==> src/rtl/mii_pkg.sv <==
// MII receive MAC shared types and constants.
// States, error codes and CRC-32 constants.
package mii_pkg;

  typedef enum logic [1:0] {
    ST_IDLE,
    ST_PREAMBLE,
    ST_DATA,
    ST_DROP
  } state_t;

  typedef enum logic [2:0] {
    ERR_OK       = 3'd0,
    ERR_RXER     = 3'd1,
    ERR_OVERSIZE = 3'd2,
    ERR_ALIGN    = 3'd3,
    ERR_RUNT     = 3'd4,
    ERR_CRC      = 3'd5
  } err_t;

  localparam logic [31:0] CRC_POLY    = 32'hEDB8_8320;
  localparam logic [31:0] CRC_INIT    = 32'hFFFF_FFFF;
  localparam logic [31:0] CRC_RESIDUE = 32'hDEBB_20E3;

  localparam logic [3:0] NIB_PRE = 4'h5;
  localparam logic [3:0] NIB_SFD = 4'hD;

endpackage

==> src/rtl/mii_crc32_nibble.sv <==
// Reflected CRC-32 update over one nibble.
// Bits are consumed LSB first.
module mii_crc32_nibble
  import mii_pkg::*;
(
  input  logic [31:0] crc_in,
  input  logic [3:0]  nibble,
  output logic [31:0] crc_out
);

  // four serial LFSR steps, unrolled
  always_comb begin
    logic [31:0] c;
    c = crc_in;
    for (int i = 0; i < 4; i++) begin
      if (c[0] ^ nibble[i])
        c = (c >> 1) ^ CRC_POLY;
      else
        c = c >> 1;
    end
    crc_out = c;
  end

endmodule

==> src/rtl/mii_rx_mac.sv <==
// MII receive MAC: preamble/SFD hunt, byte assembly,
// FCS check, frame status and saturating counters.
module mii_rx_mac
  import mii_pkg::*;
#(
  parameter int MAX_FRAME_BYTES = 1518,
  parameter int MIN_FRAME_BYTES = 64
) (
  input  logic        enet_rx_clk,
  input  logic        i_reset,
  input  logic        i_rx_dv,
  input  logic        i_rx_er,
  input  logic [3:0]  i_rx_data,
  output logic [7:0]  o_byte,
  output logic        o_byte_valid,
  output logic        o_sof,
  output logic        o_status_valid,
  output logic        o_frame_good,
  output logic [2:0]  o_err_code,
  output logic [15:0] o_frame_len,
  output logic [15:0] o_good_count,
  output logic [15:0] o_bad_count
);

  localparam logic [15:0] MAX_W = 16'(MAX_FRAME_BYTES);
  localparam logic [15:0] MIN_W = 16'(MIN_FRAME_BYTES);

  state_t      state, state_n;
  logic        armed, armed_n;
  logic [3:0]  nib_lo, nib_lo_n;
  logic        phase, phase_n;
  logic [15:0] byte_cnt, byte_cnt_n;
  logic [31:0] crc, crc_n, crc_nib;
  logic        rxer, rxer_n;
  logic        oversize, oversize_n;
  logic        sof_pend, sof_pend_n;
  logic        end_frame;
  err_t        err;

  logic [7:0]  byte_n;
  logic        byte_valid_n;
  logic        sof_n;
  logic        status_n;
  logic        good_n;
  logic [2:0]  code_n;
  logic [15:0] len_n;
  logic [15:0] good_cnt, good_cnt_n;
  logic [15:0] bad_cnt, bad_cnt_n;

  mii_crc32_nibble u_crc (
    .crc_in  (crc),
    .nibble  (i_rx_data),
    .crc_out (crc_nib)
  );

  // end-of-frame error classification, highest priority first
  always_comb begin
    err = ERR_OK;
    priority case (1'b1)
      rxer:                err = ERR_RXER;
      oversize:            err = ERR_OVERSIZE;
      phase:               err = ERR_ALIGN;
      byte_cnt < MIN_W:    err = ERR_RUNT;
      crc != CRC_RESIDUE:  err = ERR_CRC;
      default:             err = ERR_OK;
    endcase
  end

  // next-state, datapath and output decode
  always_comb begin
    state_n      = state;
    armed_n      = 1'b1;
    nib_lo_n     = nib_lo;
    phase_n      = phase;
    byte_cnt_n   = byte_cnt;
    crc_n        = crc;
    rxer_n       = rxer;
    oversize_n   = oversize;
    sof_pend_n   = sof_pend;
    end_frame    = 1'b0;
    byte_n       = o_byte;
    byte_valid_n = 1'b0;
    sof_n        = 1'b0;
    status_n     = 1'b0;
    good_n       = o_frame_good;
    code_n       = o_err_code;
    len_n        = o_frame_len;
    good_cnt_n   = good_cnt;
    bad_cnt_n    = bad_cnt;

    unique case (state)
      ST_IDLE: begin
        if (i_rx_dv) begin
          if (armed && i_rx_data == NIB_PRE)
            state_n = ST_PREAMBLE;
          else
            state_n = ST_DROP;
        end
      end
      ST_PREAMBLE: begin
        if (!i_rx_dv) begin
          state_n = ST_IDLE;
        end else if (i_rx_data == NIB_SFD) begin
          state_n    = ST_DATA;
          byte_cnt_n = '0;
          phase_n    = 1'b0;
          crc_n      = CRC_INIT;
          rxer_n     = 1'b0;
          oversize_n = 1'b0;
          sof_pend_n = 1'b1;
        end else if (i_rx_data != NIB_PRE) begin
          state_n = ST_DROP;
        end
      end
      ST_DATA: begin
        if (!i_rx_dv) begin
          state_n   = ST_IDLE;
          end_frame = 1'b1;
        end else begin
          crc_n = crc_nib;
          if (i_rx_er)
            rxer_n = 1'b1;
          if (!phase) begin
            nib_lo_n = i_rx_data;
            phase_n  = 1'b1;
          end else begin
            phase_n = 1'b0;
            if (byte_cnt == MAX_W) begin
              state_n    = ST_DROP;
              oversize_n = 1'b1;
              byte_cnt_n = MAX_W + 16'd1;
            end else begin
              byte_cnt_n   = byte_cnt + 16'd1;
              byte_n       = {i_rx_data, nib_lo};
              byte_valid_n = 1'b1;
              sof_n        = sof_pend;
              sof_pend_n   = 1'b0;
            end
          end
        end
      end
      ST_DROP: begin
        if (!i_rx_dv) begin
          state_n    = ST_IDLE;
          end_frame  = oversize;
          oversize_n = 1'b0;
        end
      end
      default: state_n = ST_IDLE;
    endcase

    if (end_frame) begin
      status_n = 1'b1;
      code_n   = err;
      good_n   = (err == ERR_OK);
      len_n    = byte_cnt;
      if (err == ERR_OK) begin
        if (good_cnt != 16'hFFFF)
          good_cnt_n = good_cnt + 16'd1;
      end else begin
        if (bad_cnt != 16'hFFFF)
          bad_cnt_n = bad_cnt + 16'd1;
      end
    end
  end

  // state and output registers
  always_ff @(posedge enet_rx_clk) begin
    if (i_reset) begin
      state          <= ST_IDLE;
      armed          <= 1'b0;
      nib_lo         <= '0;
      phase          <= 1'b0;
      byte_cnt       <= '0;
      crc            <= CRC_INIT;
      rxer           <= 1'b0;
      oversize       <= 1'b0;
      sof_pend       <= 1'b0;
      o_byte         <= '0;
      o_byte_valid   <= 1'b0;
      o_sof          <= 1'b0;
      o_status_valid <= 1'b0;
      o_frame_good   <= 1'b0;
      o_err_code     <= '0;
      o_frame_len    <= '0;
      good_cnt       <= '0;
      bad_cnt        <= '0;
    end else begin
      state          <= state_n;
      armed          <= armed_n;
      nib_lo         <= nib_lo_n;
      phase          <= phase_n;
      byte_cnt       <= byte_cnt_n;
      crc            <= crc_n;
      rxer           <= rxer_n;
      oversize       <= oversize_n;
      sof_pend       <= sof_pend_n;
      o_byte         <= byte_n;
      o_byte_valid   <= byte_valid_n;
      o_sof          <= sof_n;
      o_status_valid <= status_n;
      o_frame_good   <= good_n;
      o_err_code     <= code_n;
      o_frame_len    <= len_n;
      good_cnt       <= good_cnt_n;
      bad_cnt        <= bad_cnt_n;
    end
  end

  assign o_good_count = good_cnt;
  assign o_bad_count  = bad_cnt;

endmodule

==> config.mk <==
export PLATFORM = asap7
export DESIGN_NAME = mii_rx_mac
export DESIGN_NICKNAME = d
export VERILOG_FILES = /design/src/rtl/mii_pkg.sv /design/src/rtl/mii_crc32_nibble.sv /design/src/rtl/mii_rx_mac.sv
export SDC_FILE = /design/constraint.sdc
export NUM_CORES = 1
export LEC_CHECK = 0
export BUFFER_PORTS_ARGS = -buffer_cell BUFx4_ASAP7_75t_R
export CORE_UTILIZATION = 55
export CORNER = TC
export DETAILED_ROUTE_END_ITERATION = 8
export GPL_TIMING_DRIVEN = 0
export PLACE_DENSITY = 0.77
export SYNTH_ARGS = -nofsm -noshare
export SYNTH_HDL_FRONTEND = slang
export SYNTH_HIERARCHICAL = 1
export SYNTH_MINIMUM_KEEP_SIZE = 0
export SYNTH_SLANG_ARGS = --single-unit
export TNS_END_PERCENT = 1
==> constraint.sdc <==
# times in ps, capacitances in fF
create_clock -name enet_rx_clk -period 500 [get_ports enet_rx_clk]
set_clock_uncertainty 10 [all_clocks]
set_input_delay 25 -clock enet_rx_clk [delete_from_list [all_inputs] [get_ports enet_rx_clk]]
set_output_delay 25 -clock enet_rx_clk [all_outputs]
set_load 1 [all_outputs]
**Word-level counts from Yosys, hierarchy flattened**

Cells that the tools add are included.

- Register bits: 122
- Output and inout port bits: 63
- Input port bits: 8

- Order comparisons: 1
- Bitwise operators: 13
- Mux-type cells: 54
- Add/subtract/negate cells: 3
- Reductions and logical operators: 17
- Equality and inequality tests: 22

Operators by type and width:

| kind | count |
|---|---|
| 32-bit two-way mux | 7 |
| 16-bit two-way mux | 5 |
| 32-bit case mux with 2 select lines | 1 |
| 13-bit inverter with 14-bit output | 4 |
| 16-bit by 1-bit adder with 16-bit output (second input constant) | 3 |
| 16-bit inequality test (second input constant) | 2 |
| 32-bit inequality test (second input constant) | 1 |
| 16-bit case mux with 2 select lines | 1 |
| 1-bit two-way mux | 20 |
| 2-bit two-way mux | 9 |
| 2-bit inequality test (second input constant) | 9 |
| 16-bit by 11-bit equality test with 1-bit output (second input constant) | 1 |
| 16-bit by 7-bit less-than comparator with 1-bit output (second input constant) | 1 |
| 3-bit two-way mux | 5 |
| 5-bit AND reduction | 3 |
| 3-bit AND reduction | 3 |
| 1-bit case mux with 2 select lines | 4 |
| 2-bit case mux with 4 select lines | 1 |
| 4-bit AND reduction | 2 |
| 7-bit AND reduction | 1 |
| 3-bit inequality test (second input constant) | 2 |
| 6-bit AND reduction | 1 |
| 1-bit inverter | 5 |
| 5-bit OR reduction | 1 |
| other kinds (14) | 18 |

**Depth between registers and ports, before layout**

Gate-level depths: netlist (run 1).

- Word-level depth: 10
- Mapped depth: 10
- Mapped depth without buffers: 7

**By module**

Netlist (run 1), hierarchy kept.

By module, submodules not included:

| module | area each (um^2) | cells each | sequential area each (um^2) | instances |
|---|---|---|---|---|
| mii_rx_mac | 84.593 | 707 | 35.575 | 1 |
| mii_crc32_nibble | 7.203 | 48 | 0.000 | 1 |

**Worst setup path before layout (run 1)**

OpenSTA, ideal clock, no wires.

- Path kind: register -> register
- Start point: register crc[28]
- End point: register good_cnt[15], in the netlist o_good_count[15]
- Setup time: 21.6 ps
- Arrival time: 318.2 ps
- Path buffers: 1
- Cell stages (with the launch flop): 8
- Slack: 150.3 ps
- Path through: DFFHQNx1 > OR4x1 > OR5x1 > OR3x1 > OR4x2 > BUFx6f > OR5x1 > AOI21x1

- Word-level cells in the longest chain between the ends: 8

RTL lines:

| item | line | source |
|---|---|---|
| start, declared | mii_rx_mac.sv:33 | `logic [31:0] crc, crc_n, crc_nib;` |
| start signal, assigned | mii_rx_mac.sv:194 | `crc <= crc_n;` |
| 32-bit inequality test | mii_rx_mac.sv:64 | `crc != CRC_RESIDUE: err = ERR_CRC;` |
| 3-bit two-way mux (5 in a row) | mii_rx_mac.sv:59 | `priority case (1'b1)` |
| 3-bit logical NOT | mii_rx_mac.sv:157 | `if (err == ERR_OK) begin` |
| 3-bit AND reduction (no source line) | n/a |  |
| end signal, assigned | mii_rx_mac.sv:205 | `good_cnt <= good_cnt_n;` |
| end, declared | mii_rx_mac.sv:47 | `logic [15:0] good_cnt, good_cnt_n;` |

No other way between the ends.
A chain may end at the register's enable or synchronous reset.

**Worst setup path in the final report (run 1)**

- Start point: register state[1]
- End point: register o_sof

- Word-level cells in the longest chain between the ends: 3

RTL lines:

| item | line | source |
|---|---|---|
| start, declared | mii_rx_mac.sv:28 | `state_t state, state_n;` |
| start signal, assigned | mii_rx_mac.sv:189 | `state <= state_n;` |
| 2-bit equality test | mii_rx_mac.sv:91 | `unique case (state)` |
| 1-bit inverter (no source line) | n/a |  |
| 5-bit OR reduction (no source line) | n/a |  |
| end signal, assigned | mii_rx_mac.sv:200 | `o_sof <= sof_n;` |
| end, declared | mii_rx_mac.sv:16 | `output logic o_sof,` |

No other way between the ends.

==> results of run 1 <==
worst paths after layout:
path | startpoint | endpoint | slack [ps] | depth (start not counted)
max reg2reg | state[1] | o_sof | 118 | 9
max | state[1] | o_sof | 118 | 9
min reg2reg | o_good_count[8] | o_good_count[8] | 46 | 1
min | i_rx_dv | crc[2] | 4 | 4
area by class of cell:
cell class	count	area (um^2)
buffer	46	3.48
sequential	122	35.6
fill	855	55.0
multi-input combinational	434	46.0
clock buffer	30	5.47
clock inverter	2	0.146
tap	94	2.74
timing repair buffer	81	7.95
inverter	153	6.69
flip-flops by register name, indices dropped and copies added (netlist names), 2 cells and up:
| register | count |
|---|---|
| o_byte | 8 |
| state | 2 |
| byte_cnt | 16 |
| nib_lo | 4 |
| crc | 32 |
| o_err_code | 3 |
| o_good_count | 16 |
| o_frame_len | 16 |
| o_bad_count | 16 |
power by group through the flow:
stage / sequential (mW) / combinational (mW) / clock (mW)
after detailed placement: 0.317 / 0.0945 / 0
after global routing: 0.309 / 0.101 / 0.349
after global placement: 0.317 / 0.0937 / 0
final: 0.309 / 0.0965 / 0.338
after CTS: 0.309 / 0.0965 / 0.339
after floorplan: 0.317 / 0.0782 / 0
metrics by stage:
stage                     hold WS [ps]  power (mW)  utilization, %  instance area, um^2  cells
final                             4.04       0.743            66.3                  108    962
after CTS                         1.13       0.745            66.3                  108    962
after global routing              1.89       0.759            66.3                  108    962
after floorplan                   34.4       0.395               -                 91.8    755
after detailed placement          46.0       0.412            62.3                  102    919
after global placement            45.6       0.411            62.3                  102    919
cell usage in the layout (no fill, tap or decap), drive strengths merged:
cell type	Yosys	routed
OR5	8	8
AND3	34	34
OR4	19	19
OR2	7	7
BUF	46	157
NOR2	15	15
AND2	21	21
OA211	38	38
NAND2	87	87
AOI211	4	4
AND5	5	5
INV	153	155
AND4	12	12
OAI21	7	7
AOI221	1	1
NAND3	1	1
XNOR2	44	44
AO31	1	1
AO32	32	32
OA21	18	18
DFFHQN	122	122
AOI21	13	13
NOR3	3	3
XOR2	2	2
OR3	32	32
AO21	30	30
kinds of logic after synthesis:
group | count (synthesis)
AND/OR/NAND/NOR | 244
buffers and inverters | 199
AO/OA/AOI/OAI | 144
flip-flops | 122
XOR/XNOR | 46
per-layer routing:
metal	vias to the layer above	wire length, um	global-route usage [%]
M2	3635	697	23.0
M5	0	43	2.76
M1	2694	-	-
M3	418	942	21.2
M7	-	0	0
M6	0	0	0
M4	59	170	2.67
worst register-to-register path: cells and delay by family, from the launching register on:
kind	cells	stage delay [ps]
AO/OA/AOI/OAI	1	28
flip-flops	1	65
AND/OR/NAND/NOR	3	126
buffers and inverters	5	140
what timing repair did:
item	4_1_cts	5_1_grt
setup endpoints to repair	0	0
gates resized for setup	0	0
hold buffers	11	0
endpoints found under the hold margin	16	0
==> key figures, run 1 <==
Logic synthesis
  – Synth top cells by count: 153 x INVx1, 122 x DFFHQNx1, 87 x NAND2x1
  – Top cells by area, synth: DFFHQNx1 39%, NAND2x1 8.3%, INVx1 7.3%
  – Adder-cell area share of the yosys netlist: 0%
  – Netlist Area Pre-Place: 91.8 um^2
  – Mapped Cells: 755
  – Async S/R FF share, synth: 0%
  – Avg Cell Area, Syn: 0.122 um^2
  – Distinct cell type count after synthesis: 31
  – Largest family of logic cells by synthesized area: simple AND/OR/NAND/NOR gates
  – Warnings, synthesis: 33
  – Area leader, netlist: DFFHQNx1
  – Most used DFF post-synth: DFFHQNx1
  – Simple-gate share of the synthesized area: 24.5%
  – Area fraction of the dominant cell type after synthesis: 38.8%
  – Seq cells post-synth: 122
  – Register area share after synthesis: 38.8%
  – Compound-Gate Fraction of Synth Area: 17.5%
  – Syn nets: 763
  – Most common cell in the netlist: INVx1
  – Xor and xnor area share after synthesis: 8.13%

Layout
  – Antenna diode count: 0
  – Area Growth Syn to Fin: 17.8%
  – Share of cells above drive strength 1: 32.8%
  – Nets@finish: 863

Power and ir drop
  – Comb pwr share: approximately an eighth
  – Sw Share: 22.9%
  – Maximum vdd drop: between 1.5 and 2 mV
  – Cell Int Power: 573 uW
  – Power share of the sequential group: 41.6%
  – NetSw: 170 uW
  – Cell area power density: ~6900 nW/um^2
  – Leakage Power: 106 nW
  – Clock share of power: a little under half

Worst setup path
  – CP cell instances: INVx1, OR5x1, AO21x1, BUFx2, OR3x1, BUFx3, BUFx3, OR3x1, INVx1
  – Critical path's slowest cell: DFFHQNx1
  – Critical Path Max Stage Delay: between 60 and 70 ps
  – CP Capture Type: flip-flop
  – Crit path buffers/inverters: 5
  – CP arrival: 441 ps
  – Critical Path RT: 559 ps
  – Crit path launch type: flip-flop
  – CP Class: reg2reg
  – Worst Path Max Fanout: 10
  – Delay-heaviest family, CP: buffers and inverters

Floorplan
  – Die area: between 200 and 250 um^2
  – Die span in y: 14.9 um
  – IO Pins: 71
  – DIE WIDTH: 14.9 um
  – Starting density of the core: 56.3%
  – CORE AREA: 163 um^2
  – Site row count: 47

STA
  – Post-route minimum period: 382 ps
  – Worst setup margin: 118 ps
  – Final period utilization: between 70% and 80%
  – Slew Limit Headroom: around three quarters
  – RSZ-0062 raised after global routing: false
  – Final setup fails: 0
  – Final-report hold violation count: 0
  – Worst slew pin tran: 73.8 ps
  – Slew Limit Fails: 0
  – FMAX: 2620 MHz
  – Setup_tns: 0 ps

Clocking
  – CTS tree: done
  – Root Buffer: BUFx4
  – Clock Latency Late Sink: 84 ps
  – H-tree levels: 4
  – Clock Pin Slew Worst Setup and Hold Paths: around 14 ps
  – Number of setup buffers added after CTS: 0
  – Clk buf depth: 2
  – CTS Sinks: roughly 120
  – Inserted Clock Buffers: 17

Run status
  – Status: finished clean

Drt
  – DR pass1 iterations: 4
  – Via-to-Cell Ratio: 7.07
  – Routed wire length: roughly 1.9 mm
  – Vias: 6806
  – Drt drc: 0
  – Initial DRC Count: 187
  – DR WL/cell: 1.93 um
  – Number of nets with antenna violations after routing: 0

Placement
  – Dpl hpwl: 1.38 mm
  – Place WS: 123 ps
  – Port Buffers: 70
  – Final Wtd Congestion: 0.609

GRT
  – Total congestion overflow: 0
  – Largest net degree at the start of global routing: 17
  – Vias in the first global route: 6334
  – First-pass GRT wire length: 2.99 mm
  – GRT Util Overall: around a tenth

Run
  – Max-Cap Viols: 0

Worst hold path
  – Hold crit path type: in2reg
(Power assumes the default switching activity.)
==> inputs of run 2 (changes only) <==
- ABC_AREA: default -> 1
- PLACE_DENSITY: 0.77 -> 0.76
- clock period: 500 -> 398 ps (I/O delays scaled with it)
==> key figures, run 2 <==
Logic synthesis
  – Most used DFF post-synth: DFFHQNx1
  – Distinct cell type count after synthesis: 41
  – Warnings, synthesis: 33
  – Seq cells post-synth: 122
  – Synth top cells by count: 163 x INVx1, 122 x DFFHQNx1, 91 x NOR2x1
  – Mapped Cells: between 800 and 900
  – Area fraction of the dominant cell type after synthesis: between 30% and 40%
  – Syn nets: about 900
  – Top cells by area, synth: DFFHQNx1 33%, NOR2x1 7.4%, NAND2x1 7.3%
  – Most common cell in the netlist: INVx1
  – Register area share after synthesis: roughly 33%
  – Avg Cell Area, Syn: 0.123 um^2
  – Netlist Area Pre-Place: 108 um^2
  – Async S/R FF share, synth: 0%
  – Area leader, netlist: DFFHQNx1

STA
  – Slew Limit Fails: 0
  – FMAX: 2810 MHz
  – Slew Limit Headroom: 75.8%
  – Worst slew pin tran: 77.3 ps
  – RSZ-0062 raised after global routing: false
  – Post-route minimum period: 356 ps
  – Final-report hold violation count: 0
  – Final period utilization: 89.5%
  – Worst setup margin: around 42 ps
  – Setup_tns: 0 ps
  – Final setup fails: 0

Drt
  – Via-to-Cell Ratio: 6.35
  – DR pass1 iterations: 3
  – Drt drc: 0
  – Routed wire length: between 1.5 and 2 mm
  – Initial DRC Count: 95
  – DR WL/cell: 1.70 um
  – Number of nets with antenna violations after routing: 0
  – Vias: 6995

Layout
  – Filler Cells Inserted: approximately 1000
  – Share of cells above drive strength 1: 33.6%
  – Nets@finish: 995
  – Sequential cell area: 35.6 um^2
  – Antenna diode count: 0
  – Fin area: 125 um^2
  – Biggest register: crc
  – Area of the multi-input gates: ~60 um^2
  – Area Growth Syn to Fin: 16.5%
  – Most frequent cells in the layout: 163 x INVx1, 122 x DFFHQNx1, 91 x NOR2x1
  – Max reg flops: 32
  – Final cell count without fillers: 1101
  – Most common cell after layout, fill and taps aside: INVx1

Run
  – Max-Cap Viols: 0

GRT
  – Vias in the first global route: 6638
  – First-pass GRT wire length: approximately 3.1 mm
  – GRT Util Overall: 9.16%
  – Largest net degree at the start of global routing: 17
  – Total congestion overflow: 0

Floorplan
  – Die span in y: 16.0 um
  – Site row count: 51
  – Die area: 256 um^2
  – IO Pins: 71
  – Starting density of the core: 56.1%
  – DIE WIDTH: about 16 um
  – CORE AREA: 192 um^2

Clocking
  – Inserted Clock Buffers: 17
  – CTS resizes: 0
  – Clk buf depth: 2
  – Clock Pin Slew Worst Setup and Hold Paths: 15 ps
  – H-tree levels: 4
  – CTS Sinks: 122
  – CTS tree: done
  – Root Buffer: BUFx4
  – Clock Latency Late Sink: approximately 83 ps

Worst setup path
  – Critical path's slowest cell: DFFHQNx1
  – Critical Path Max Stage Delay: 69 ps
  – CP cell instances: AND2x2, INVx2, OR3x1, OR4x2, NAND2x1, INVx3, NAND2x2, BUFx12f, OAI21x1, BUFx2, NOR2x2
  – CP arrival: between 400 and 500 ps
  – CP Capture Type: flip-flop
  – Worst Path Max Fanout: 10
  – CP Class: reg2reg
  – Crit path launch type: flip-flop
  – Worst reg2reg path depth: 11
  – Critical Path RT: 457 ps

Power and ir drop
  – Clock share of power: 34.0%
  – Comb pwr share: 31.0%
  – Total Power: between 1 and 1.5 mW
  – Maximum vdd drop: between 3 and 4 mV
  – NetSw: 414 uW
  – Cell area power density: 10700 nW/um^2
  – Sw Share: between 30% and 40%
  – Power share of the sequential group: 35.1%
  – Leakage Power: 120 nW
  – Cell Int Power: slightly above 900 uW

Placement
  – Dpl hpwl: 1.42 mm
  – Place WS: 47.5 ps
  – Placed instance count: 1044
  – Final Wtd Congestion: 0.564
  – Port Buffers: 68
  – Placed Area: 117 um^2

Worst hold path
  – Hold path depth: 4
  – Hold crit path type: in2reg

Run status
  – Status: finished clean
==> run 2: changes by cell type after synthesis, sizes merged, moves of 27 or more <==
cell / delta
AO22: +33
AO32: -31
AOI21: +27
INV: +31
NOR2: +88
OA211: -35
OAI21: +34
OR3: -27
XNOR2: -40
XOR2: +46
==> run 2: power groups by stage <==
stage                     registers, mW  clock network (mW)  logic [mW]
after floorplan                   0.476                   0       0.342
after global placement            0.480                   0       0.405
after detailed placement          0.480                   0       0.408
after CTS                         0.469               0.457       0.416
after global routing              0.471               0.468       0.436
final                             0.469               0.454       0.413
==> run 2: timing repair <==
action / in CTS / in global routing
setup endpoints to repair: 0 / 0
setup buffers: 0 / 0
hold buffers: 26 / 0
endpoints found under the hold margin: 35 / 0
==> run 2: worst max-delay path: cells and delay by family (launching register included) <==
family	cells	cell delay (ps)
buffers and inverters	4	75
DFF	1	69
AOI/OAI and AO/OA	1	10
and+or+nand+nor	6	172
==> run 2: layer usage <==
metal / GRT usage, % / wire length, um / vias to the layer above
M3: 19.4 / 964 / 272
M6: 0 / 0 / 0
M1: - / - / 2936
M5: 2.10 / 39 / 0
M7: 0 / 0 / -
M4: 2.30 / 108 / 56
M2: 20.4 / 754 / 3731
==> run 2: kinds of logic after synthesis <==
logic type / after synthesis / share of synthesized area, %
DFF: 122 / 33.1
buffers and inverters: 216 / 11.0
and+or+nand+nor: 302 / 28.8
AOI/OAI and AO/OA: 182 / 19.3
xor gates and xnor gates: 52 / 7.81
==> run 2: cell type report <==
| class | count | share of cell area [%] |
|---|---|---|
| Multi-Input combinational cell | 536 | 48.0 |
| Clock inverter | 6 | 0.372 |
| Tap cell | 102 | 2.37 |
| Sequential cell | 122 | 28.4 |
| Clock buffer | 25 | 4.41 |
| Timing Repair Buffer | 94 | 7.05 |
| Buffer | 32 | 2.70 |
| Inverter | 184 | 6.76 |
==> run 2: worst paths after layout <==
check                                      from              end  slack (ps)
worst max-delay path               byte_cnt[11]        o_byte[5]          42
worst min-delay path               i_rx_data[2]        nib_lo[2]           4
worst max register to register     byte_cnt[11]        o_byte[5]          42
worst min register to register  o_frame_len[10]  o_frame_len[10]          44
==> run 2: through the flow <==
step                      util, %  hold slack [ps]
after floorplan                 -             16.0
after global placement       61.2             41.6
after detailed placement     61.2             42.1
after CTS                    65.4            0.455
after global routing         65.4            0.625
final                        65.4             4.37
==> inputs of run 3 (changes only) <==
==> constraint.sdc (replaced) <==
# times in ps, capacitances in fF
create_clock -name enet_rx_clk -period 398 [get_ports enet_rx_clk]
set_clock_uncertainty 10 [all_clocks]
set_input_delay 39.8 -clock enet_rx_clk [delete_from_list [all_inputs] [get_ports enet_rx_clk]]
set_output_delay 39.8 -clock enet_rx_clk [all_outputs]
set_load 1 [all_outputs]
==> key figures, run 3 (synthesis results as in run 2) <==
Run status
  – Status: finished clean

GRT
  – Total congestion overflow: 0
  – Largest net degree at the start of global routing: 17
  – Vias in the first global route: 6600
  – GRT Util Overall: 9.10%
  – First-pass GRT wire length: 3.08 mm

Layout
  – Area Growth Syn to Fin: 15.9%
  – Antenna diode count: 0
  – Max reg flops: 32
  – Share of cells above drive strength 1: approximately 33%
  – Most frequent cells in the layout: 163 x INVx1, 122 x DFFHQNx1, 91 x NOR2x1
  – Most common cell after layout, fill and taps aside: INVx1
  – Area of the multi-input gates: 60.1 um^2
  – Nets@finish: 986
  – Biggest register: crc
  – Filler Cells Inserted: 1045
  – Sequential cell area: 35.6 um^2

Worst setup path
  – CP cell instances: INVx3, NOR2x2, NOR2x2, NOR2x2, NAND2x2, NOR2x2, INVx4, OR3x1, AO21x1, NOR2x1
  – Critical Path Max Stage Delay: between 70 and 80 ps
  – CP Capture Type: flip-flop
  – Critical Path Most Common Cell: NOR2x2
  – Worst Path Max Fanout: 9
  – CP arrival: 410 ps
  – CP Class: reg2reg
  – Critical Path RT: 456 ps
  – Critical path's slowest cell: DFFHQNx1
  – Crit path launch type: flip-flop

STA
  – Final-report hold violation count: 0
  – Final setup fails: 0
  – Setup_tns: 0 ps
  – Worst slew pin tran: 77.1 ps
  – Slew Limit Fails: 0
  – RSZ-0062 raised after global routing: false
  – FMAX: about 2800 MHz
  – Slew Limit Headroom: 75.9%
  – Post-route minimum period: 352 ps
  – Final period utilization: 88.4%

Clocking
  – Number of setup buffers added after CTS: 0
  – Clock Pin Slew Worst Setup and Hold Paths: 14 ps
  – Root Buffer: BUFx4
  – Clk buf depth: 2
  – CTS tree: done
  – CTS resizes: 0
  – H-tree levels: 4
  – CTS Sinks: 122
  – Clock Latency Late Sink: 83 ps
  – Inserted Clock Buffers: 17

Drt
  – WL M3: roughly 960 um
  – Initial DRC Count: 82
  – Via-to-Cell Ratio: roughly 6.4
  – Wire length on M4: around 110 um
  – M2 wire length: 748 um
  – Routed wire length: about 1.9 mm
  – Vias: 6965
  – Drt drc: 0
  – DR WL/cell: 1.70 um
  – DR pass1 iterations: 3
  – Number of nets with antenna violations after routing: 0

Floorplan
  – Die span in y: 16.0 um
  – DIE WIDTH: 16.0 um
  – CORE AREA: 192 um^2
  – Site row count: 51
  – IO Pins: roughly 70
  – Starting density of the core: 56.1%
  – Die area: approximately 260 um^2

Power and ir drop
  – Total Power: 1.33 mW
  – Cell area power density: approximately 11000 nW/um^2
  – Leakage Power: 119 nW
  – Maximum vdd drop: 3.66 mV

Placement
  – Final Wtd Congestion: 0.564
  – Port Buffers: 68
  – Dpl hpwl: around 1.4 mm

Run
  – Max-Cap Viols: 0

Worst hold path
  – Hold crit path type: in2reg
==> run 3: changes by cell type in the layout (fill, tap and decap cells not counted), sizes merged <==
cell / previous run / this run
BUF: 151 / 142
==> run 3: through the flow <==
| stage | instance area (um^2) | setup slack [ps] | instances | utilization, % | hold WS, ps |
|---|---|---|---|---|---|
| 6_report | 125 | 46.4 | 1092 | 65.0 | 9.18 |
| 3_3_place_gp | 117 | 46.9 | 1044 | 61.2 | 42.6 |
| 3_5_place_dp | 117 | 47.5 | 1044 | 61.2 | 43.8 |
| 5_1_grt | 125 | 33.0 | 1092 | 65.0 | 5.25 |
| 2_1_floorplan | 108 | 75.7 | 874 | - | 35.9 |
| 4_1_cts | 125 | 48.6 | 1092 | 65.0 | 4.90 |
==> run 3: final timing paths <==
kind,from,to,slack [ps],cells after the start
max,state[0],byte_cnt[4],46,10
min,i_rx_dv,o_status_valid,9,4
max reg2reg,state[0],byte_cnt[4],46,10
min reg2reg,o_bad_count[15],o_bad_count[15],44,1
==> run 3: area by class of cell <==
| type | count | area share (%) |
|---|---|---|
| plain buffers | 32 | 2.71 |
| flip-flops and latches | 122 | 28.5 |
| inverters | 184 | 6.79 |
| well taps | 102 | 2.38 |
| repair buffers | 85 | 6.56 |
| clock buffers | 25 | 4.43 |
| multi-input cells | 536 | 48.2 |
| clock inverters | 6 | 0.374 |
==> run 3: worst max-delay path: cells and delay by family, from the launching register on <==
kind                   cells  cell delay, ps
buffers and inverters      2              49
AO/OA/AOI/OAI              1              25
AND/OR/NAND/NOR            7             171
flip-flops                 1              78
==> run 3: per-layer routing <==
| metal | part of all wire (%) | GRT usage [%] | vias up |
|---|---|---|---|
| M2 | 40 | 20.4 | 3708 |
| M6 | 0 | 0 | 0 |
| M1 | - | - | 2918 |
| M4 | 5.8 | 2.31 | 58 |
| M5 | 2.1 | 2.04 | 0 |
| M7 | 0 | 0 | - |
| M3 | 52 | 19.3 | 281 |
==> run 3: where the power goes <==
| part | switching [mW] | total [mW] | internal, mW |
|---|---|---|---|
| registers | 0.0329 | 0.469 | 0.436 |
| logic | 0.224 | 0.410 | 0.186 |
| clock network | 0.156 | 0.453 | 0.297 |
| total | 0.413 | 1.33 | 0.919 |
==> run 3: repair_timing <==
item,CTS,global route
endpoints found under the setup margin,0,0
hold endpoints to repair,19,0
hold buffers,17,0
